This run uses the ASAP7 PDK with modified .lib files. The gates' delay, capacitance and power values were changed, so the results differ from those of the original ASAP7. The other PDK files (.lef, .gds, wire RC) are unchanged.

### src/rtl/init_arb_pkg.sv
// Shared types and helpers for the multi-channel init-request ingress.
// Falls back to local widths when the datatypes header has not defined them.
`ifndef RID_WIDTH
`define RID_WIDTH 8
`endif
`ifndef INIT_REQ_WIDTH
`define INIT_REQ_WIDTH 256
`endif

package init_arb_pkg;

    localparam int unsigned RidWidthDef     = `RID_WIDTH;
    localparam int unsigned InitReqWidthDef = `INIT_REQ_WIDTH;

    // Channel-index width; a single channel still gets one bit of RID space.
    function automatic int unsigned ch_bits(input int unsigned n);
        return (n > 2) ? $clog2(n) : 1;
    endfunction

    typedef struct packed {
        logic [InitReqWidthDef-1:0] payload;
        logic [RidWidthDef-1:0]     rid;
    } init_req_t;

endpackage

### src/rtl/init_arb_fifo.sv
// Circular-buffer sync FIFO with occupancy count; head reads as zero when empty.
module init_arb_fifo #(
    parameter int unsigned WIDTH = 8,
    parameter int unsigned DEPTH = 4,
    localparam int unsigned PtrW = $clog2(DEPTH),
    localparam int unsigned OccW = $clog2(DEPTH + 1)
) (
    input  logic            clk,
    input  logic            arst,
    input  logic            push,
    input  logic [WIDTH-1:0] push_dat,
    input  logic            pop,
    output logic [WIDTH-1:0] pop_dat,
    output logic            full,
    output logic            empty,
    output logic [OccW-1:0] occupancy
);

    logic [WIDTH-1:0] mem_q [DEPTH];
    logic [PtrW-1:0]  wr_q, rd_q;
    logic [OccW-1:0]  occ_q, occ_d;
    logic             do_push, do_pop;

    assign full    = (occ_q == OccW'(DEPTH));
    assign empty   = (occ_q == '0);
    assign do_push = push & ~full;
    assign do_pop  = pop & ~empty;

    always_comb begin
        occ_d = occ_q;
        unique case ({do_push, do_pop})
            2'b10:   occ_d = occ_q + OccW'(1);
            2'b01:   occ_d = occ_q - OccW'(1);
            default: occ_d = occ_q;
        endcase
    end

    always_ff @(posedge clk or posedge arst) begin
        if (arst) begin
            wr_q  <= '0;
            rd_q  <= '0;
            occ_q <= '0;
        end else begin
            if (do_push) wr_q <= wr_q + PtrW'(1);
            if (do_pop)  rd_q <= rd_q + PtrW'(1);
            occ_q <= occ_d;
        end
    end

    // Storage is not reset; the empty gate keeps stale entries off the output.
    always_ff @(posedge clk) begin
        if (do_push) mem_q[wr_q] <= push_dat;
    end

    assign pop_dat   = empty ? '0 : mem_q[rd_q];
    assign occupancy = occ_q;

endmodule

### src/rtl/init_arb.sv
// Round-robin ingress for NUM_CH init-request streams into one queued output stream.
// Define INIT_ARB_RID_STAMP_EN to overwrite RID with {channel, per-channel sequence}.
module init_arb
    import init_arb_pkg::*;
#(
    parameter int unsigned NUM_CH        = 4,
    parameter int unsigned FIFO_DEPTH    = 4,
    parameter int unsigned PAYLOAD_WIDTH = 256,
    parameter int unsigned RID_WIDTH     = RidWidthDef,
    localparam int unsigned DatW   = PAYLOAD_WIDTH + RID_WIDTH,
    localparam int unsigned ChBits = ch_bits(NUM_CH),
    localparam int unsigned OccW   = $clog2(FIFO_DEPTH + 1)
) (
    input  logic                   clk,
    input  logic                   arst,
    input  logic [NUM_CH*DatW-1:0] in_dat,
    input  logic [NUM_CH-1:0]      in_vld,
    output logic [NUM_CH-1:0]      in_rdy,
    output logic [DatW-1:0]        out_dat,
    output logic                   out_vld,
    input  logic                   out_rdy,
    output logic [OccW-1:0]        occupancy
);

    logic [ChBits-1:0] rr_q, rr_d, sel;
    logic              any_vld, full, empty, xfer;
    logic [DatW-1:0]   sel_dat, push_dat;

    // First valid channel at or after rr_q, wrapping modulo NUM_CH.
    always_comb begin
        int idx;
        idx     = 0;
        sel     = '0;
        any_vld = 1'b0;
        for (int i = 0; i < int'(NUM_CH); i++) begin
            idx = int'(rr_q) + i;
            if (idx >= int'(NUM_CH)) idx = idx - int'(NUM_CH);
            if (!any_vld && in_vld[ChBits'(idx)]) begin
                any_vld = 1'b1;
                sel     = ChBits'(idx);
            end
        end
    end

    always_comb begin
        in_rdy = '0;
        if (any_vld && !full && !arst) in_rdy[sel] = 1'b1;
    end

    assign xfer = |(in_vld & in_rdy);

    always_comb begin
        sel_dat = '0;
        for (int c = 0; c < int'(NUM_CH); c++) begin
            if (ChBits'(c) == sel) sel_dat = in_dat[c*DatW +: DatW];
        end
    end

    always_comb begin
        rr_d = rr_q;
        if (xfer) rr_d = (int'(sel) + 1 >= int'(NUM_CH)) ? '0 : sel + ChBits'(1);
    end

    always_ff @(posedge clk or posedge arst) begin
        if (arst) rr_q <= '0;
        else      rr_q <= rr_d;
    end

`ifdef INIT_ARB_RID_STAMP_EN
    localparam int unsigned SeqW = RID_WIDTH - ChBits;

    logic [SeqW-1:0]      seq_q [NUM_CH];
    logic [RID_WIDTH-1:0] unused_in_rid;

    assign unused_in_rid = sel_dat[RID_WIDTH-1:0];
    assign push_dat      = {sel_dat[DatW-1:RID_WIDTH], sel, seq_q[sel]};

    always_ff @(posedge clk or posedge arst) begin
        if (arst) begin
            for (int c = 0; c < int'(NUM_CH); c++) seq_q[c] <= '0;
        end else if (xfer) begin
            seq_q[sel] <= seq_q[sel] + SeqW'(1);
        end
    end
`else
    assign push_dat = sel_dat;
`endif

    init_arb_fifo #(
        .WIDTH (DatW),
        .DEPTH (FIFO_DEPTH)
    ) u_fifo (
        .clk       (clk),
        .arst      (arst),
        .push      (xfer),
        .push_dat  (push_dat),
        .pop       (out_rdy),
        .pop_dat   (out_dat),
        .full      (full),
        .empty     (empty),
        .occupancy (occupancy)
    );

    assign out_vld = ~empty;

endmodule

### config.mk
export PLATFORM = asap7
export DESIGN_NAME = init_arb
export DESIGN_NICKNAME = d
export VERILOG_FILES = /design/src/rtl/init_arb_pkg.sv /design/src/rtl/init_arb_fifo.sv /design/src/rtl/init_arb.sv
export SDC_FILE = /design/constraint.sdc
export NUM_CORES = 1
export LEC_CHECK = 0
export ABC_AREA = 1
export BUFFER_PORTS_ARGS = -buffer_cell BUFx2_ASAP7_75t_R
export CORE_AREA = 1 1 45 45.2
export CORNER = WC
export CTS_BUF_LIST = BUFx16f_ASAP7_75t_R
export DETAILED_ROUTE_END_ITERATION = 8
export DIE_AREA = 0 0 46 46.2
export PLACE_DENSITY = 0.78
export SETUP_SLACK_MARGIN = 10.0
export SLEW_MARGIN = 20
export SYNTH_ARGS = -nofsm -noshare
export SYNTH_HDL_FRONTEND = slang
export SYNTH_SLANG_ARGS = --single-unit
export WC_NLDM_LIB_FILES = /design/modified/asap7sc7p5t_AO_RVT_SS_nldm_211120.lib /design/modified/asap7sc7p5t_INVBUF_RVT_SS_nldm_220122.lib /design/modified/asap7sc7p5t_OA_RVT_SS_nldm_211120.lib /design/modified/asap7sc7p5t_SIMPLE_RVT_SS_nldm_211120.lib /design/modified/asap7sc7p5t_SEQ_RVT_SS_nldm_220123.lib
### constraint.sdc
# times in ps, capacitances in fF
create_clock -name clk -period 550 [get_ports clk]
set_clock_uncertainty 5 [all_clocks]
set_input_delay 55 -clock clk [delete_from_list [all_inputs] [get_ports clk]]
set_output_delay 55 -clock clk [all_outputs]
set_load 10 [all_outputs]
### asap7_excerpts/config.mk
# From asap7/config.mk (excerpt)
# The design's config.mk overrides what is set with ?=.
export DONT_USE_CELLS          = *x1p*_ASAP7* *xp*_ASAP7*
export DONT_USE_CELLS          += SDF* ICG*
export MIN_ROUTING_LAYER       ?= M2
export MIN_CLK_ROUTING_LAYER   ?= M4
export MAX_ROUTING_LAYER       ?= M7
### asap7_excerpts/tech.lef
# From asap7/lef/asap7_tech_1x_201209.lef (excerpt)
LAYER M2
  TYPE ROUTING ;
  DIRECTION HORIZONTAL ;
  WIDTH 0.018 ;
  PITCH 0.045 0.036 ;
END M2
LAYER M3
  TYPE ROUTING ;
  DIRECTION VERTICAL ;
  PITCH 0.036 ;
  WIDTH 0.018 ;
END M3
LAYER M4
  TYPE ROUTING ;
  DIRECTION HORIZONTAL ;
  PITCH 0.048 ;
  WIDTH 0.024 ;
END M4
LAYER M5
  TYPE ROUTING ;
  DIRECTION VERTICAL ;
  PITCH 0.048 ;
  WIDTH 0.024 ;
END M5
LAYER M6
  TYPE ROUTING ;
  DIRECTION HORIZONTAL ;
  PITCH 0.064 ;
  WIDTH 0.032 ;
END M6
LAYER M7
  TYPE ROUTING ;
  DIRECTION VERTICAL ;
  PITCH 0.064 ;
  WIDTH 0.032 ;
  TYPE ROUTING ;
  DIRECTION VERTICAL ;
END M7
# From asap7/lef/asap7sc7p5t_28_R_1x_220121a.lef (excerpt)
SITE asap7sc7p5t
  CLASS CORE ;
  SIZE 0.054 BY 0.270 ;
END asap7sc7p5t
### asap7_excerpts/setRC.tcl
# From asap7/setRC.tcl (excerpt)
# Resistance in kohm and capacitance in fF, per um of wire. Final timing uses extracted values instead.
set_layer_rc -layer M2 -resistance 4.62311E-02 -capacitance 1.84542E-01
set_layer_rc -layer M3 -resistance 3.63251E-02 -capacitance 1.53955E-01
set_layer_rc -layer M4 -resistance 2.03083E-02 -capacitance 1.89434E-01
set_layer_rc -layer M5 -resistance 1.93005E-02 -capacitance 1.71593E-01
set_layer_rc -layer M6 -resistance 1.18619E-02 -capacitance 1.76146E-01
set_layer_rc -layer M7 -resistance 1.25311E-02 -capacitance 1.47030E-01
set_wire_rc -signal -resistance 3.23151E-02 -capacitance 1.73323E-01
set_wire_rc -clock -resistance 5.13971E-02 -capacitance 1.44549E-01
### asap7_excerpts/modified/cells.lib
/* modified .lib: these are not the original PDK's values */
/* Excerpt of the modified library that the flow read. It holds, for a selection of cell families,
   the type with the most total area after synthesis of the first run. Some cells of the worst setup
   path after layout of the first run are included. Delay tables are given for some arcs of that
   path, cut to the rows and columns near its slews and loads. The other tables are samples, cut to
   their first index points. All files have the units and conditions of the first. Everything else
   is left out. */
/* /design/modified/asap7sc7p5t_AO_RVT_SS_nldm_211120.lib (modified) */
library (asap7sc7p5t_AO_RVT_SS_nldm_211120) {
  delay_model : table_lookup;
  capacitive_load_unit (1,ff);
  leakage_power_unit : "1pW";
  time_unit : "1ps";
  voltage_unit : "1V";
  nom_voltage : 0.63;
  lu_table_template (delay_template_7x7_x1) {
    variable_1 : input_net_transition;
    variable_2 : total_output_net_capacitance;
  }
  power_lut_template (power_template_7x7_x1) {
    variable_1 : input_transition_time;
    variable_2 : total_output_net_capacitance;
  }
  cell (AOI21x1_ASAP7_75t_R) {
    area : 0.11664;
    leakage_power () {
      value : 2586.54;
    }
    pin (Y) {
      direction : output;
      function : "(!A1 * !B) + (!A2 * !B)";
      timing () {
        related_pin : "A2";
        timing_sense : negative_unate;
        timing_type : combinational;
        cell_rise (delay_template_7x7_x1) {
          index_1 ("5, 10, 20");
          index_2 ("0.72, 1.44, 2.88");
          values ( \
            "10.8317, 14.1952, 20.8756", \
            "11.8656, 15.2404, 21.9437", \
            "13.7401, 17.114, 23.8573" \
          );
        }
      }
      internal_power () {
        related_pin : "B";
        when : "(!A1 * !A2)";
        rise_power (power_template_7x7_x1) {
          index_1 ("5, 10");
          index_2 ("0.36, 0.72");
          values ( \
            "0.331076, 0.33513", \
            "0.32537, 0.32752" \
          );
        }
      }
    }
    pin (A1) {
      direction : input;
      capacitance : 0.844149;
      rise_capacitance : 0.837064;
      fall_capacitance : 0.844149;
    }
    pin (A2) {
      direction : input;
      capacitance : 0.725989;
      rise_capacitance : 0.725989;
      fall_capacitance : 0.724144;
    }
    pin (B) {
      direction : input;
      capacitance : 0.874407;
      rise_capacitance : 0.874407;
      fall_capacitance : 0.872677;
    }
  }
}
/* /design/modified/asap7sc7p5t_INVBUF_RVT_SS_nldm_220122.lib (modified) */
library (asap7sc7p5t_INVBUF_RVT_SS_nldm_211120) {
  lu_table_template (delay_template_7x7_x1) {
    variable_1 : input_net_transition;
    variable_2 : total_output_net_capacitance;
  }
  cell (BUFx10_ASAP7_75t_R) {
    area : 0.20412;
    pin (Y) {
      direction : output;
      function : "A";
      timing () {
        related_pin : "A";
        timing_sense : positive_unate;
        timing_type : combinational;
        cell_fall (delay_template_7x7_x1) {
          index_1 ("20, 40, 80");
          index_2 ("23.04, 46.08, 92.16");
          values ( \
            "40.0108, 50.2017, 69.136", \
            "46.1799, 56.2927, 75.1562", \
            "56.7083, 66.9083, 85.809" \
          );
        }
      }
    }
    pin (A) {
      direction : input;
      capacitance : 0.966262;
      rise_capacitance : 0.966262;
      fall_capacitance : 0.966072;
    }
  }
  cell (BUFx2_ASAP7_75t_R) {
    area : 0.0729;
    leakage_power () {
      value : 2451.67;
    }
    pin (Y) {
      direction : output;
      function : "A";
      timing () {
        related_pin : "A";
        timing_sense : positive_unate;
        timing_type : combinational;
        cell_rise (delay_template_7x7_x1) {
          index_1 ("10, 20, 40");
          index_2 ("5.76, 11.52");
          values ( \
            "33.3613, 48.5599", \
            "36.3203, 51.4593", \
            "41.8563, 56.9273" \
          );
        }
      }
    }
    pin (A) {
      direction : input;
      capacitance : 0.43559;
      rise_capacitance : 0.43559;
      fall_capacitance : 0.435482;
    }
  }
  cell (INVx1_ASAP7_75t_R) {
    area : 0.04374;
    leakage_power () {
      value : 565.726;
    }
    pin (Y) {
      direction : output;
      function : "!A";
      timing () {
        related_pin : "A";
        timing_sense : negative_unate;
        timing_type : combinational;
        cell_rise (delay_template_7x7_x1) {
          index_1 ("5, 10, 20");
          index_2 ("0.72, 1.44");
          values ( \
            "6.95522, 10.2363", \
            "8.19385, 11.4976", \
            "10.647, 14.0202" \
          );
        }
      }
    }
    pin (A) {
      direction : input;
      capacitance : 0.671369;
      rise_capacitance : 0.671369;
      fall_capacitance : 0.67061;
    }
  }
}
/* /design/modified/asap7sc7p5t_SIMPLE_RVT_SS_nldm_211120.lib (modified) */
library (asap7sc7p5t_SIMPLE_RVT_SS_nldm_211120) {
  lu_table_template (delay_template_7x7_x1) {
    variable_1 : input_net_transition;
    variable_2 : total_output_net_capacitance;
  }
  power_lut_template (power_template_7x7_x1) {
    variable_1 : input_transition_time;
    variable_2 : total_output_net_capacitance;
  }
  cell (AND2x2_ASAP7_75t_R) {
    area : 0.08748;
    leakage_power () {
      value : 1806.77;
    }
    pin (Y) {
      direction : output;
      function : "(A * B)";
      timing () {
        related_pin : "A";
        timing_sense : positive_unate;
        timing_type : combinational;
        cell_rise (delay_template_7x7_x1) {
          index_1 ("5, 10, 20");
          index_2 ("1.44, 2.88, 5.76");
          values ( \
            "16.999, 20.4074, 26.4108", \
            "17.8556, 21.2624, 27.2699", \
            "19.4293, 22.8254, 28.8311" \
          );
        }
      }
    }
    pin (A) {
      direction : input;
      capacitance : 0.447496;
      rise_capacitance : 0.447496;
      fall_capacitance : 0.437154;
    }
    pin (B) {
      direction : input;
      capacitance : 0.490388;
      rise_capacitance : 0.489888;
      fall_capacitance : 0.490388;
    }
  }
  cell (NAND3x2_ASAP7_75t_R) {
    area : 0.2916;
    leakage_power () {
      value : 3459.83;
    }
    pin (Y) {
      direction : output;
      function : "(!A) + (!B) + (!C)";
      timing () {
        related_pin : "A";
        timing_sense : negative_unate;
        timing_type : combinational;
        cell_rise (delay_template_7x7_x1) {
          index_1 ("5, 10");
          index_2 ("1.44, 2.88");
          values ( \
            "11.3697, 15.2619", \
            "12.5714, 16.4239" \
          );
        }
      }
    }
    pin (A) {
      direction : input;
      capacitance : 2.73864;
      rise_capacitance : 2.73525;
      fall_capacitance : 2.73864;
    }
    pin (B) {
      direction : input;
      capacitance : 2.67429;
      rise_capacitance : 2.67429;
      fall_capacitance : 2.57776;
    }
    pin (C) {
      direction : input;
      capacitance : 2.44896;
      rise_capacitance : 2.44896;
      fall_capacitance : 2.33492;
    }
  }
  cell (NOR3x1_ASAP7_75t_R) {
    area : 0.16038;
    leakage_power () {
      value : 1368.34;
    }
    pin (Y) {
      direction : output;
      function : "(!A * !B * !C)";
      timing () {
        related_pin : "A";
        timing_sense : negative_unate;
        timing_type : combinational;
        cell_rise (delay_template_7x7_x1) {
          index_1 ("5, 10, 20");
          index_2 ("0.72, 1.44");
          values ( \
            "8.47674, 11.4141", \
            "9.12682, 12.096", \
            "10.7132, 13.6" \
          );
        }
      }
      internal_power () {
        related_pin : "C";
        rise_power (power_template_7x7_x1) {
          index_1 ("5, 10");
          index_2 ("0.72, 1.44");
          values ( \
            "0.888693, 0.888955", \
            "0.886352, 0.888364" \
          );
        }
      }
    }
    pin (A) {
      direction : input;
      capacitance : 0.98932;
      rise_capacitance : 0.98932;
      fall_capacitance : 0.98556;
    }
    pin (B) {
      direction : input;
      capacitance : 0.959;
      rise_capacitance : 0.930248;
      fall_capacitance : 0.959;
    }
    pin (C) {
      direction : input;
      capacitance : 0.922904;
      rise_capacitance : 0.88852;
      fall_capacitance : 0.922904;
    }
  }
  cell (OR3x1_ASAP7_75t_R) {
    area : 0.08748;
    leakage_power () {
      value : 1598.31;
    }
    pin (Y) {
      direction : output;
      function : "(A) + (B) + (C)";
      timing () {
        related_pin : "A";
        timing_sense : positive_unate;
        timing_type : combinational;
        cell_rise (delay_template_7x7_x1) {
          index_1 ("5, 10, 20");
          index_2 ("0.72, 1.44");
          values ( \
            "10.973, 13.7528", \
            "11.9677, 14.7612", \
            "13.9515, 16.7302" \
          );
        }
      }
    }
    pin (A) {
      direction : input;
      capacitance : 0.587622;
      rise_capacitance : 0.587622;
      fall_capacitance : 0.58683;
    }
    pin (B) {
      direction : input;
      capacitance : 0.546666;
      rise_capacitance : 0.539611;
      fall_capacitance : 0.546666;
    }
    pin (C) {
      direction : input;
      capacitance : 0.547224;
      rise_capacitance : 0.537664;
      fall_capacitance : 0.547224;
    }
  }
  cell (TIEHIx1_ASAP7_75t_R) {
    area : 0.04374;
    leakage_power () {
      value : 0.891531;
    }
    pin (H) {
      direction : output;
      function : "1";
    }
  }
  cell (XOR2x2_ASAP7_75t_R) {
    area : 0.16038;
    leakage_power () {
      value : 4509.4;
    }
    pin (Y) {
      direction : output;
      function : "(A * !B) + (!A * B)";
      timing () {
        related_pin : "A";
        timing_sense : positive_unate;
        timing_type : combinational;
        when : "!B";
        cell_rise (delay_template_7x7_x1) {
          index_1 ("5, 10, 20");
          index_2 ("1.44, 2.88, 5.76");
          values ( \
            "20.0859, 23.7985, 30.1952", \
            "20.9716, 24.6762, 31.0684", \
            "22.4973, 26.2018, 32.5837" \
          );
        }
      }
    }
    pin (A) {
      direction : input;
      capacitance : 0.804892;
      rise_capacitance : 0.744332;
      fall_capacitance : 0.804892;
    }
    pin (B) {
      direction : input;
      capacitance : 0.856098;
      rise_capacitance : 0.856098;
      fall_capacitance : 0.848494;
    }
  }
}
/* /design/modified/asap7sc7p5t_SEQ_RVT_SS_nldm_220123.lib (modified) */
library (asap7sc7p5t_SEQ_RVT_SS_nldm_220123) {
  lu_table_template (delay_template_7x7) {
    variable_1 : input_net_transition;
    variable_2 : total_output_net_capacitance;
  }
  power_lut_template (passive_power_template_7x1) {
    variable_1 : input_transition_time;
  }
  cell (DFFASRHQNx1_ASAP7_75t_R) {
    area : 0.37908;
    pin (QN) {
      direction : output;
      function : "IQN";
      timing () {
        related_pin : "CLK";
        timing_sense : non_unate;
        timing_type : rising_edge;
        cell_fall (delay_template_7x7) {
          index_1 ("5, 10, 20");
          index_2 ("1.44, 2.88");
          values ( \
            "92.3894, 107.011", \
            "94.2981, 108.922", \
            "98.0866, 112.716" \
          );
        }
      }
    }
    pin (CLK) {
      direction : input;
      capacitance : 0.373225;
      rise_capacitance : 0.373225;
      fall_capacitance : 0.372721;
    }
    pin (D) {
      direction : input;
      capacitance : 0.453917;
      rise_capacitance : 0.453917;
      fall_capacitance : 0.448656;
    }
    pin (RESETN) {
      direction : input;
      capacitance : 0.605461;
      rise_capacitance : 0.605461;
      fall_capacitance : 0.602917;
    }
    pin (SETN) {
      direction : input;
      capacitance : 0.882713;
      rise_capacitance : 0.882713;
      fall_capacitance : 0.882274;
    }
    ff (IQN,IQNN) {
      clear : "!SETN";
      clocked_on : "CLK";
      next_state : "!D";
      preset : "!RESETN";
    }
  }
  cell (DFFHQNx1_ASAP7_75t_R) {
    area : 0.2916;
    leakage_power () {
      value : 4659.4;
    }
    pin (QN) {
      direction : output;
      function : "IQN";
    }
    pin (CLK) {
      direction : input;
      capacitance : 0.384109;
      rise_capacitance : 0.384048;
      fall_capacitance : 0.384109;
      internal_power () {
        when : "(!D * !QN)";
        fall_power (passive_power_template_7x1) {
          index_1 ("5, 10, 20");
          values ( \
            "0.830396, 0.826526, 0.818988" \
          );
        }
      }
    }
    pin (D) {
      direction : input;
      capacitance : 0.451264;
      rise_capacitance : 0.451264;
      fall_capacitance : 0.446045;
    }
    ff (IQN,IQNN) {
      clocked_on : "CLK";
      next_state : "!D";
    }
  }
}
The following results are with the modified .lib, not the original.
==> Word-level counts from Yosys, hierarchy flattened <==
Memories as Yosys holds them, arrays and structs flattened.
Index checks and enable logic that the tools add are counted.
{ "totals": {"register_bits": 9, "ramBits": 1056, "inputBits": 1063, "output_inout_bits": 272, "elab_cells": 91, "mem_count": 1} }
{ "classes": {"addsub": 13, "n_lt_le_gt_ge": 11, "n_eq_ne": 6, "n_mux": 36, "bitwise": 5, "reduce_logical": 15} }
{ "memory_table": {"columns": ["memory", "words", "width", "read_ports", "rd_clocked_by_memory_dff", "write_ports", "line", "source"], "rows": [
  ["u_fifo.mem_q", 4, 264, 1, 0, 1, "init_arb_fifo.sv:19", "logic [WIDTH-1:0] mem_q [DEPTH];"]
]} }
{ "ops": {"columns": ["operator", "n"], "rows": [
  ["264-bit 2-to-1 mux", 5],
  ["2-bit 2-to-1 mux", 9],
  ["2-bit by 4-bit less-than comparator with 1-bit output (second input constant)", 4],
  ["1-bit 2-to-1 mux", 15],
  ["3-bit greater-or-equal comparator (second input constant)", 4],
  ["1-bit binary-select mux with 2-bit select", 4],
  ["2-bit by 1-bit subtractor with 2-bit output (second input constant)", 4],
  ["2-bit by 1-bit adder with 2-bit output (second input constant)", 3],
  ["2-bit by 1-bit adder with 3-bit output (second input constant)", 2],
  ["2-bit by 2-bit adder with 3-bit output (second input constant)", 2],
  ["1-bit logical AND", 6],
  ["3-bit one-hot mux with 2 select lines", 1],
  ["1-bit logical NOT", 5],
  ["4-bit bitwise AND", 1],
  ["2-bit equality test (first input constant)", 2],
  ["4-bit 2-to-1 mux", 1],
  ["4-bit OR reduction", 1],
  ["3-bit by 1-bit adder with 3-bit output (second input constant)", 1],
  ["3-bit equality test (second input constant)", 1],
  ["2-bit by 3-bit greater-or-equal comparator with 1-bit output (second input constant)", 1],
  ["3-bit logical NOT", 1],
  ["2-bit by 3-bit less-than comparator with 1-bit output (second input constant)", 1],
  ["3-bit by 1-bit subtractor with 3-bit output (second input constant)", 1],
  ["1-bit bitwise AND", 2],
  ["other kinds (8)", 9]
]} }

==> Logic depth before layout (Yosys ltp) <==
Gate-level depths: netlist of the first run.
{ "logic_depth": {"word_depth": 25, "ltp_mapped": 15, "depth_no_buf": 13} }

==> Cells and area by module <==
From an unflattened synthesis of the first run, not the netlist that was laid out.
{ "hier_totals": {"cells_unflattened": 10576, "area_unflattened_um2": 1237.128} }
{ "modules_own_cells": {"columns": ["mod", "n_inst", "cells_per_inst", "area_per_inst_um2", "seq_area_each_um2"], "rows": [
  ["init_arb_fifo", 1, 7360, 907.488, 310.583],
  ["init_arb", 1, 3216, 329.639, 0.758]
]} }

==> Least setup slack after synthesis of the first run <==
OpenSTA, ideal clock, no wires.
{ "synth_path": {"path_kind": "register to output", "startpoint": "reg rr_q[0]", "endpoint": "out in_rdy[3]", "arrival_ps": 368.1, "required_time_ps": 490.0, "slack_ps": 121.9, "path_stages_with_launch": 11, "path_cell_list": "DFFASRHQNx1 > BUFx6f > NOR2x1 > NOR2x2 > NOR2x2 > AND4x1 > NOR2x1 > NAND2x2 > BUFx3 > BUFx2 > AND3x1"} }
{ "synth_via": {"elab_chain_cells": 20, "elab_cells_between_ends": 49, "classes_between": "add/sub: 7; order compare: 6; mux: 27; reduce/logical: 9"} }
{ "synth_lines": {"columns": ["item", "line", "source"], "rows": [
  ["start: declaration", "init_arb.sv:25", "logic [ChBits-1:0] rr_q, rr_d, sel;"],
  ["start signal: assignment", "init_arb.sv:66", "else rr_q <= rr_d;"],
  ["branches (longest 19 deep; another with 2-bit by 1-bit adder with 3-bit output)", null, null],
  ["4-bit 2-to-1 mux *", "init_arb.sv:47", "if (any_vld && !full && !arst) in_rdy[sel] = 1'b1;"],
  ["end: declaration", "init_arb.sv:18", "output logic [NUM_CH-1:0] in_rdy,"]
]} }
Mark *: on every way between the ends. The select of a mux whose other input is x is not followed.

==> Worst setup path after layout of the first run <==
{ "layout_path": {"startpoint": "reg u_fifo.rd_q[0]", "endpoint": "out out_dat[97]"} }
{ "layout_via": {"elab_chain_cells": 2} }
{ "layout_lines": {"columns": ["item", "line", "source"], "rows": [
  ["start: declaration", "init_arb_fifo.sv:20", "logic [PtrW-1:0] wr_q, rd_q;"],
  ["start signal: assignment", "init_arb_fifo.sv:45", "if (do_pop) rd_q <= rd_q + PtrW'(1);"],
  ["memory read 4 x 264 bit", null, null],
  ["264-bit 2-to-1 mux", "init_arb_fifo.sv:55", "assign pop_dat = empty ? '0 : mem_q[rd_q];"],
  ["end: declaration", "init_arb.sv:19", "output logic [DatW-1:0] out_dat,"]
]} }
Every way passes these cells.

==> Use of the excerpt's cells after synthesis of the first run <==
{ "synth_cells_by_type": {"columns": ["cell_type", "n", "area_um2"], "rows": [
  ["DFFHQNx1", 1056, 307.930],
  ["NOR3x1", 1058, 169.682],
  ["AOI21x1", 1322, 154.198],
  ["INVx1", 2128, 93.079],
  ["BUFx2", 453, 33.024],
  ["AND2x2", 272, 23.795],
  ["DFFASRHQNx1", 9, 3.412],
  ["XOR2x2", 7, 1.123],
  ["NAND3x2", 1, 0.292],
  ["OR3x1", 2, 0.175],
  ["TIEHIx1", 1, 0.044],
  ["other types (19)", 2917, 263.431],
  ["total", 9226, 1050.183]
]} }

==> Cell delays on the worst setup path of the routed design of the first run <==
With extracted wires. A load is pins plus wire; the timer also models wire resistance, so a delay can differ from the table's value at that load.
{ "layout_launch": {"path_kind": "register to output", "launch_clk_at_ps": 92.9} }
{ "layout_path_arcs": {"columns": ["cell_type", "pins", "edges", "input_wire_delay_ps", "in_slew_ps", "fanout", "load_cap_fF", "cell_delay_ps", "out_arrival_ps"], "rows": [
  ["DFFASRHQNx1", "CLK -> QN", "rise -> fall", 0.0, 17.0, 2, 1.69, 99.4, 192.3],
  ["BUFx10", "A -> Y", "fall -> fall", 0.1, 49.0, 43, 32.98, 49.6, 242.0],
  ["BUFx10", "A -> Y", "fall -> fall", 7.3, 46.6, 86, 62.77, 41.1, 290.4],
  ["AO21x1", "B -> Y", "fall -> fall", 94.5, 299.0, 1, 0.51, 48.4, 433.2],
  ["AO21x1", "B -> Y", "fall -> fall", 0.0, 14.5, 1, 0.82, 25.0, 458.3],
  ["AOI21x1", "A2 -> Y", "fall -> rise", 0.1, 13.0, 1, 1.51, 16.1, 474.4],
  ["BUFx2", "A -> Y", "rise -> rise", 0.3, 39.0, 1, 10.33, 52.7, 527.4]
]} }
{ "layout_path_end": {"arrival_ps": 528.8, "required_time_ps": 490.0, "slack_ps": -38.8} }

The following results are with the modified .lib, not the original.
==> run_results.csv, run 1 <==
group,metric,value,unit
cells_and_area,mostFrequentLayoutCell,"INVx1",
detailed_routing,route.detailed.drc,0,
clocking,clock_latency,95,ps
detailed_routing,drtAntennaViolNets,0,
worst_setup_path,r2r_end,"u_fifo.mem_q[2][137]$_DFFE_PP_",
placement,dp_cells,10600,
cells_and_area,filler_cell_count,9155,
clocking,cts_num_sinks,1065,
worst_setup_path,critPathRequiredTime,490,ps
clocking,cts_tree,"done",
clocking,cts_buffer_depth,3,
sta,worst_slew_pin_slew,313,ps
clocking,cts_buffers,68,
placement,portBuffers,1334,
synthesis,synth-seq-cells,1065,
worst_setup_path,slowest_delay,99,ps
placement,pre_cts_slack,58.6,ps
flow_run,cap_viol_max_count,0,
sta,finalHoldViolCount,0,
cells_and_area,final_cell_mix,"INVx1 (2149), BUFx2 (1785), NOR2x1 (1602), AOI21x1 (1322), AO21x1 (1060)",
die,die_x,46,µm
global_route,grt_usage,0.153,
die,die_area,0.00213,mm²
cells_and_area,stdcell_count,11300,
clocking,cts.clk_slew.worst_paths,18,ps
placement,place_hpwl,21.0,mm
worst_setup_path,endpoint,"out_dat[97]",
detailed_routing,firstDrtPassIters,4,
die,core,0.00193,mm²
clocking,htreeDepth,3,
detailed_routing,drtIter0Drc,1412,
global_route,grt_pass1_wl,41.6,mm
synthesis,netlist_instances,9226,
cells_and_area,multi_input_area,586,µm²
sta,fmax,1700,MHz
die,rows,163,
clocking,cts_root_buf,"BUFx16f",
sta,relSlewSlack,0.0212,
sta,whs,14.8,ps
cells_and_area,seqCellArea,311,µm²
cells_and_area,area_delta_synth_final,15.1,%
sta,final.setup.worst_slack,-38.8,ps
placement,place_congestion,0.621,
synthesis,yosysSeqAreaShare,0.296,
sta,grt_setup_unrepaired,"yes",
detailed_routing,wl,28.0,mm
worst_setup_path,crit_arrival,529,ps
worst_setup_path,crit_fanout,86,
status,violations,"negative setup slack",
detailed_routing,num_vias,81800,
sta,setup_viol,52,
sta,slew_violations,0,
detailed_routing,wl_per_cell,2.48,µm
cells_and_area,num_antenna_cells,0,
worst_setup_path,reg2reg_slack,29,ps
sta,post-route-period-util,1.07,
detailed_routing,avgViaCountPerCell,7.24,
worst_setup_path,crit_family,"buffers and inverters",
global_route,grt_pass1_vias,76500,
synthesis,syn_area,0.00105,mm²
worst_setup_path,critPathBufInv,3,
global_route,grt_max_degree,87,
die,start_util,0.543,
worst_setup_path,crit_chain,"BUFx10 -> BUFx10 -> AO21x1 -> AO21x1 -> AOI21x1 -> BUFx2",
worst_setup_path,rr_startpoint,"rr_q[0]$_DFFE_PP0P_",
synthesis,synth_cell_types,30,
synthesis,async_reset_ff_frac,0.00845,
synthesis,avgSynthCellArea,0.114,µm²
global_route,grt_overflow,0,
cells_and_area,finish.utilization,0.625,
die,die_y,46.2,µm
worst_setup_path,crit_start,"u_fifo.rd_q[0]$_DFFE_PP0P_",
synthesis,synth_warnings,1,
sta,post-route-min-period,589,ps
worst_setup_path,end_kind,"output port",
worst_setup_path,rr_worst_depth,16,
synthesis,synthFlopType,"DFFHQNx1",
die,ios,1335,
cells_and_area,drive_above_1_share,0.240,
worst_setup_path,cp-start-kind,"register",
worst_setup_path,path_depth,6,
worst_setup_path,worstSetupPathType,"reg2out",
status,status,"finished with violations",
min_path,hold_class,"in2reg",
cells_and_area,fin_nets,11900,
worst_setup_path,slowest_stage,"DFFASRHQNx1",
==> per-layer routing <==
layer	global-route usage	wire, µm	vias up
M7	0.000232	7	-
M6	0	8	4
M5	0.0515	1490	18
M4	0.0575	4190	1108
M3	0.303	13100	5889
M2	0.341	9220	43200
M1	-	-	31600
==> logic make-up after synthesis <==
family,count (synthesis),share of synthesized area
AND/OR/NAND/NOR,2961,0.321
AO/OA/AOI/OAI,2383,0.235
XOR/XNOR,9,0.00139
other,1,0.0000416
buffers and inverters,2807,0.146
flip-flops,1065,0.296
==> synthesized netlist by cell type, types with 7 or more instances <==
| cell type | n | share of area |
|---|---|---|
| NOR2x2 | 10 | 0.0014 |
| AND3x1 | 10 | 0.00083 |
| INVx1 | 2128 | 0.089 |
| BUFx4f | 34 | 0.0038 |
| DFFHQNx1 | 1056 | 0.29 |
| AND2x2 | 272 | 0.023 |
| XOR2x2 | 7 | 0.0011 |
| DFFASRHQNx1 | 9 | 0.0032 |
| NOR3x1 | 1058 | 0.16 |
| AOI21x1 | 1322 | 0.15 |
| BUFx6f | 78 | 0.011 |
| BUFx3 | 101 | 0.0084 |
| BUFx2 | 453 | 0.031 |
| BUFx12f | 8 | 0.0020 |
| NOR2x1 | 1602 | 0.13 |
| AO21x1 | 1060 | 0.088 |
==> worst register-to-register path: stages (launching register included) <==
cell         delay, ps
DFFASRHQNx1         99
INVx1               32
NOR2x1              18
NOR2x2              13
AND2x2              24
NOR3x1              11
INVx1               12
NOR2x1              13
AOI21x1             20
BUFx6f              29
BUFx3               94
NOR3x1              44
NOR2x1              11
BUFx2               22
AND2x2              20
BUFx2               28
AOI21x1             11
==> registers in the layout, summed over array words and instances (netlist names) <==
register,cells
u_fifo.mem_q,1056
u_fifo.occupancy,3
rr_q,2
u_fifo.rd_q,2
u_fifo.wr_q,2
==> timing repair <==
action,4_1_cts,5_1_grt
setup endpoints to repair,205,181
pin swaps,0,0
resized for setup,13,174
endpoints found under the hold margin,837,0
hold buffers,577,0
setup buffers,2,0
cloned,0,0
==> per-stage QoR <==
stage	instance area, µm²	setup TNS, ps
2_1_floorplan	1050	0
4_1_cts	1210	0
3_5_place_dp	1140	0
5_1_grt	1210	0
6_report	1210	-1233
3_3_place_gp	1140	0
==> area by class of cell <==
type | instances | area share
clock buffer | 71 | 0.0188
clock inverter | 52 | 0.00367
inverter | 2128 | 0.0771
multi-input combinational | 5353 | 0.485
sequential | 1065 | 0.258
tap | 408 | 0.00985
tie | 9 | 0.000326
timing repair buffer | 2214 | 0.148
==> worst min-delay path by stage <==
stage	slack, ps	start	to	depth (start not counted)
after floorplan	37	arst	rr_q[0]$_DFFE_PP0P_	1
after global placement	69	arst	u_fifo.occupancy[1]$_DFFE_PP0P_	2
after detailed placement	70	arst	u_fifo.occupancy[0]$_DFFE_PP0P_	2
after CTS	0.008	in_dat[1006]	u_fifo.mem_q[0][214]$_DFFE_PP_	6
after global routing	6	in_dat[118]	u_fifo.mem_q[2][118]$_DFFE_PP_	6
final	15	in_dat[81]	u_fifo.mem_q[0][81]$_DFFE_PP_	6
Power of run 1 is left out: the tool's default activity adds up to more than one toggle a clock period on the data nets, which glitch-free logic cannot reach.
==> run 2: changes to the inputs <==
- CORE_AREA: 1 1 45 45.2 -> not set
- CORE_ASPECT_RATIO: not set -> 1.2
- CORE_MARGIN: not set -> 1
- CORE_UTILIZATION: not set -> 53
- DIE_AREA: 0 0 46 46.2 -> not set
- PLACE_DENSITY: 0.78 -> 0.8
- SLEW_MARGIN: 20 -> not set
- clock period: 550 -> 475 ps (I/O delays scaled with it)
The following results are with the modified .lib, not the original.
==> run 2 against run 1 <==
The flow still finishes with violations (negative setup slack). Global-route usage rose by 1.5 points. Clock-buffer cell count shrank 10. First-iteration DRC count up 13%. Hold slack got worse by 3.0 ps. Register-to-register slack lost 62 ps. Via count is 8.6% higher. Die area up 1.8%. Design area increased by 6.4%. Sequential share of layout area decreased by 1.5 points. Wire length rose by 17%. Largest cell class unchanged. Highest routed layer unchanged.
==> run_results.csv, run 2 (synthesis results as in run 1) <==
group,metric,value,unit
status,status,"finished with violations",
status,violations,"negative setup slack",
worst_setup_path,crit_fanout,11,
worst_setup_path,path_depth,18,
cells_and_area,area_delta_synth_final,22.4,%
clocking,cts_buffer_depth,3,
die,ios,1335,
worst_setup_path,cp-start-kind,"register",
die,core,0.00197,mm²
min_path,min_to,"u_fifo.mem_q[1][83]$_DFFE_PP_",
placement,place_area,0.00115,mm²
detailed_routing,firstDrtPassIters,4,
worst_setup_path,critPathRequiredTime,541,ps
global_route,grt_pass1_wl,46.1,mm
worst_setup_path,critPathBufInv,8,
detailed_routing,drtIter0Drc,1596,
detailed_routing,num_vias,88900,
global_route,grt_usage,0.169,
detailed_routing,wl_per_cell,2.73,µm
worst_setup_path,crit_arrival,574,ps
clocking,clock_latency,98,ps
min_path,hold_class,"in2reg",
clocking,cts_num_sinks,1065,
sta,post-route-min-period,508,ps
placement,portBuffers,1334,
detailed_routing,drtAntennaViolNets,0,
die,die_area,0.00216,mm²
worst_setup_path,end_kind,"register",
cells_and_area,postLayoutCellArea,0.00129,mm²
die,start_util,0.532,
detailed_routing,m4WireLength,4.98,mm
cells_and_area,drive_above_1_share,0.286,
detailed_routing,wl_m3,16.2,mm
clocking,cts_root_buf,"BUFx16f",
sta,relSlewSlack,0.357,
sta,post-route-period-util,1.07,
detailed_routing,m2_length,9.37,mm
worst_setup_path,worstSetupPathType,"reg2reg",
cells_and_area,largest_register_ffs,1056,
cells_and_area,multi_input_area,587,µm²
worst_setup_path,r2r_end,"u_fifo.mem_q[0][216]$_DFFE_PP_",
flow_run,cap_viol_max_count,0,
cells_and_area,mostFrequentLayoutCell,"BUFx2",
die,die_x,42.6,µm
detailed_routing,route.detailed.drc,0,
sta,fmax,1970,MHz
global_route,grt_max_degree,79,
cells_and_area,final_cell_mix,"BUFx2 (2184), INVx1 (2143), NOR2x1 (1597), AOI21x1 (1322), AO21x1 (1060)",
global_route,grt_overflow,0,
clocking,cts_tree,"done",
cells_and_area,regMostFlops,"u_fifo.mem_q",
clocking,cts.clk_slew.worst_paths,17,ps
worst_setup_path,crit_family,"buffers and inverters",
worst_setup_path,rr_startpoint,"rr_q[0]$_DFFE_PP0P_",
min_path,hold-path-cell-count,6,
detailed_routing,avgViaCountPerCell,7.39,
sta,grt_setup_unrepaired,"yes",
detailed_routing,wl,32.8,mm
cells_and_area,num_antenna_cells,0,
die,rows,180,
min_path,hp-start,"in_dat[83]",
sta,slew_violations,0,
sta,finalHoldViolCount,0,
global_route,grt_pass1_vias,83600,
worst_setup_path,crit_chain,"BUFx6f -> AND2x4 -> NOR2x2 -> NOR2x2 -> NOR2x2 -> INVx2 -> AOI21x1 -> AOI21x1 -> BUFx10 -> BUFx3 -> BUFx12f -> BUFx12f -> BUFx3 -> BUFx6f -> NOR3x1 -> NOR2x1 -> AND2x2 -> AOI21x1",
worst_setup_path,slowest_delay,108,ps
placement,place_congestion,0.649,
cells_and_area,finish.utilization,0.651,
worst_setup_path,rr_worst_depth,18,
worst_setup_path,slowest_stage,"DFFASRHQNx1",
cells_and_area,seqCellArea,311,µm²
clocking,cts_buffers,60,
sta,setup_viol,1222,
placement,place_hpwl,21.5,mm
sta,worst_slew_pin_slew,206,ps
cells_and_area,fin_nets,12600,
sta,final.setup.worst_slack,-32.6,ps
cells_and_area,filler_cell_count,8096,
clocking,htreeDepth,2,
die,die_y,50.8,µm
worst_setup_path,reg2reg_slack,-33,ps
run 2: cell count changes in the layout (fill, tap and decap cells not counted), sizes merged:
cell / change
CKINVDC: -4
INV: +1
BUF: +685
run 2: what timing repair did:
action	4_1_cts	5_1_grt
hold buffers	1081	0
endpoints found under the setup margin	442	1325
resized for setup	436	316
pin swaps	38	30
setup buffers	17	36
endpoints found under the hold margin	1051	0
cloned	10	35
run 2: cell type report:
cell class | count | share of cell area
well taps | 451 | 0.0102
multi-input cells | 5353 | 0.457
clock inverters | 47 | 0.00250
clock buffers | 61 | 0.0152
repair buffers | 2909 | 0.200
tie cells | 9 | 0.000306
flip-flops and latches | 1065 | 0.242
repair inverters | 2 | 0.000227
inverters | 2128 | 0.0726
run 2: worst max path at each step:
stage                                     endpoint  slack, ps           startpoint
floorplan                                in_rdy[3]         54  rr_q[0]$_DFFE_PP0P_
finish              u_fifo.mem_q[0][216]$_DFFE_PP_        -33  rr_q[0]$_DFFE_PP0P_
detailed placement  u_fifo.mem_q[2][261]$_DFFE_PP_          8  rr_q[0]$_DFFE_PP0P_
global placement    u_fifo.mem_q[0][100]$_DFFE_PP_          5  rr_q[0]$_DFFE_PP0P_
global route        u_fifo.mem_q[0][199]$_DFFE_PP_        -49  rr_q[0]$_DFFE_PP0P_
CTS                                      in_rdy[0]        -36  rr_q[0]$_DFFE_PP0P_
run 2: worst reg2reg max path: stages, from the launching register on:
cell         delay, ps
DFFASRHQNx1        108
BUFx6f              35
AND2x4              18
NOR2x2              13
NOR2x2              16
NOR2x2              14
INVx2                8
AOI21x1             15
AOI21x1             15
BUFx10              29
BUFx3               27
BUFx12f             27
BUFx12f             37
BUFx3               21
BUFx6f              25
NOR3x1              16
NOR2x1              14
AND2x2              24
AOI21x1             14
run 2: per-stage QoR:
step | hold slack (ps) | worst slack (ps) | setup TNS (ps) | cells
detailed placement | 57.4 | 7.53 | 0 | 10700
finish | 11.8 | -32.6 | -17067 | 12000
global placement | 56.2 | 4.97 | 0 | 10700
global route | 4.88 | -49.4 | -35627 | 12000
CTS | 0.0177 | -36.3 | -13884 | 12000
floorplan | 29.4 | 54.4 | 0 | 9234
run 2: per-layer routing:
layer	share of wire	global-route usage	up-vias
M1	-	-	33000
M7	0.00079	0.00119	-
M3	0.49	0.353	7731
M5	0.068	0.0678	18
M6	0.00055	0.000199	8
M2	0.29	0.343	46600
M4	0.15	0.0596	1550
Power of run 2 is left out for the same reason.
==> run 3: changes to the inputs <==
- CORE_MARGIN: 1 -> 1.5
- SKIP_LAST_GASP: not set -> 1
The following results are with the modified .lib, not the original.
==> run 3 against run 2 <==
Sequential share of layout area shrank 0.31 points. The run still ends with negative setup slack unresolved. Critical path type unchanged. Wire length increased by 6.9%. Worst setup slack improved by 2.6 ps.
==> run_results.csv, run 3 (synthesis results as in run 1) <==
group,metric,value,unit
status,status,"finished with violations",
status,violations,"negative setup slack",
worst_setup_path,slowest_stage,"DFFASRHQNx1",
cells_and_area,area_delta_synth_final,23.9,%
detailed_routing,drtIter0Drc,1489,
detailed_routing,route.detailed.drc,0,
cells_and_area,drive_above_1_share,0.290,
global_route,grt_max_degree,75,
placement,place_hpwl,22.5,mm
placement,place_area,0.00115,mm²
die,ios,1335,
worst_setup_path,cp-start-kind,"register",
global_route,grt_usage,0.167,
worst_setup_path,critPathRequiredTime,545,ps
die,die_x,43.6,µm
worst_setup_path,slowest_delay,108,ps
clocking,cts_buffer_depth,3,
sta,finalHoldViolCount,0,
worst_setup_path,end_kind,"register",
global_route,grt_pass1_vias,83300,
sta,fmax,1980,MHz
global_route,grt_pass1_wl,47.3,mm
placement,place_congestion,0.646,
worst_setup_path,worstSetupPathType,"reg2reg",
sta,slew_violations,0,
sta,post-route-min-period,505,ps
cells_and_area,postLayoutCellArea,0.00130,mm²
detailed_routing,wl,35.1,mm
min_path,hold_class,"in2reg",
die,core,0.00197,mm²
clocking,htreeDepth,2,
min_path,hold-path-cell-count,6,
cells_and_area,num_antenna_cells,0,
clocking,cts_root_buf,"BUFx16f",
clocking,clock_latency,101,ps
worst_setup_path,crit_fanout,8,
worst_setup_path,rr_worst_depth,17,
worst_setup_path,crit_arrival,575,ps
die,rows,180,
cells_and_area,regMostFlops,"u_fifo.mem_q",
sta,final.setup.worst_slack,-30.0,ps
cells_and_area,mostFrequentLayoutCell,"INVx1",
sta,tns,-11803,ps
sta,relSlewSlack,0.543,
sta,post-route-period-util,1.06,
detailed_routing,firstDrtPassIters,4,
clocking,cts_num_sinks,1065,
sta,setup_viol,1159,
worst_setup_path,crit_chain,"BUFx3 -> AND2x4 -> NOR2x2 -> NOR2x2 -> NOR2x2 -> INVx2 -> AOI21x1 -> AOI21x1 -> BUFx10 -> BUFx12f -> BUFx12f -> BUFx12f -> BUFx4 -> NOR3x1 -> NOR2x1 -> AND2x2 -> AOI21x1",
detailed_routing,drtAntennaViolNets,0,
clocking,cts_buffers,61,
placement,portBuffers,1334,
global_route,grt_overflow,0,
die,die_y,51.8,µm
die,die_area,0.00226,mm²
cells_and_area,largest_register_ffs,1056,
cells_and_area,filler_cell_count,7843,
detailed_routing,num_vias,90100,
sta,grt_setup_unrepaired,"yes",
clocking,cts_tree,"done",
detailed_routing,avgViaCountPerCell,7.49,
die,start_util,0.532,
detailed_routing,wl_per_cell,2.92,µm
cells_and_area,fin_nets,12600,
flow_run,cap_viol_max_count,0,
clocking,cts.clk_slew.worst_paths,22,ps
sta,worst_slew_pin_slew,146,ps
cells_and_area,final_cell_mix,"INVx1 (2146), BUFx2 (2111), NOR2x1 (1588), AOI21x1 (1322), AO21x1 (1060)",
-- run 3: changes by cell type in the layout (fill, tap and decap cells not counted), moves of 14 or more --
cell,before,now
BUFx12f,77,116
AND2x2,262,242
AND2x4,11,31
NOR3x2,2,46
BUFx2,2184,2111
NOR3x1,1057,1013
BUFx4f,36,87
BUFx6f,301,287
-- run 3: path summary, 6_finish.rpt --
check / slack [ps] / to / from
max: -30 / u_fifo.mem_q[3][206]$_DFFE_PP_ / rr_q[0]$_DFFE_PP0P_
min: 7 / u_fifo.mem_q[2][29]$_DFFE_PP_ / in_dat[293]
max reg2reg: -30 / u_fifo.mem_q[3][206]$_DFFE_PP_ / rr_q[0]$_DFFE_PP0P_
min reg2reg: 76 / u_fifo.mem_q[3][246]$_DFFE_PP_ / u_fifo.mem_q[3][246]$_DFFE_PP_
max in group asynchronous: 408 / u_fifo.wr_q[1]$_DFFE_PP0P_ / arst
min in group asynchronous: 29 / u_fifo.occupancy[2]$_DFFE_PP0P_ / arst
-- run 3: timing repair --
item | CTS | global route
gates cloned | 21 | 45
setup buffers | 30 | 54
setup endpoints to repair | 657 | 1320
endpoints found under the hold margin | 1065 | 0
pin swaps | 22 | 89
resized for setup | 632 | 365
hold buffers | 1033 | 0
-- run 3: worst max-delay path, delay by kind of cell, from the launching register on --
kind | cells | cell delay, ps
flip-flops | 1 | 108
buffers and inverters | 7 | 191
AO/OA/AOI/OAI | 3 | 49
AND/OR/NAND/NOR | 7 | 112
-- run 3: per-layer routing --
layer / up-vias / wire length [µm] / GRT usage
M1: 32900 / - / -
M7: - / 18 / 0.000122
M3: 8248 / 17000 / 0.350
M2: 47100 / 9900 / 0.339
M5: 30 / 2750 / 0.0644
M4: 1753 / 5380 / 0.0604
M6: 12 / 24 / 0.000459
-- run 3: layout make-up --
| cell class | instances | area [µm²] | share of cell area |
|---|---|---|---|
| clock inverters | 53 | 3.78 | 0.00290 |
| well taps | 451 | 13.2 | 0.0101 |
| multi-input cells | 5353 | 594 | 0.457 |
| repair buffers | 2907 | 266 | 0.204 |
| clock buffers | 61 | 19.6 | 0.0150 |
| tie cells | 9 | 0.394 | 0.000302 |
| repair inverters | 2 | 0.175 | 0.000134 |
| flip-flops and latches | 1065 | 311 | 0.239 |
| inverters | 2128 | 93.3 | 0.0716 |
-- run 3: metrics by stage --
step	hold WS, ps	util	worst slack, ps	cells
final	7.35	0.660	-30.0	12000
after floorplan	29.4	-	54.4	9234
after global placement	60.3	0.582	9.62	10700
after detailed placement	61.1	0.582	3.27	10700
after global routing	2.41	0.660	-39.3	12000
after CTS	0.00970	0.643	-27.5	11900
Power of run 3 is left out for the same reason.
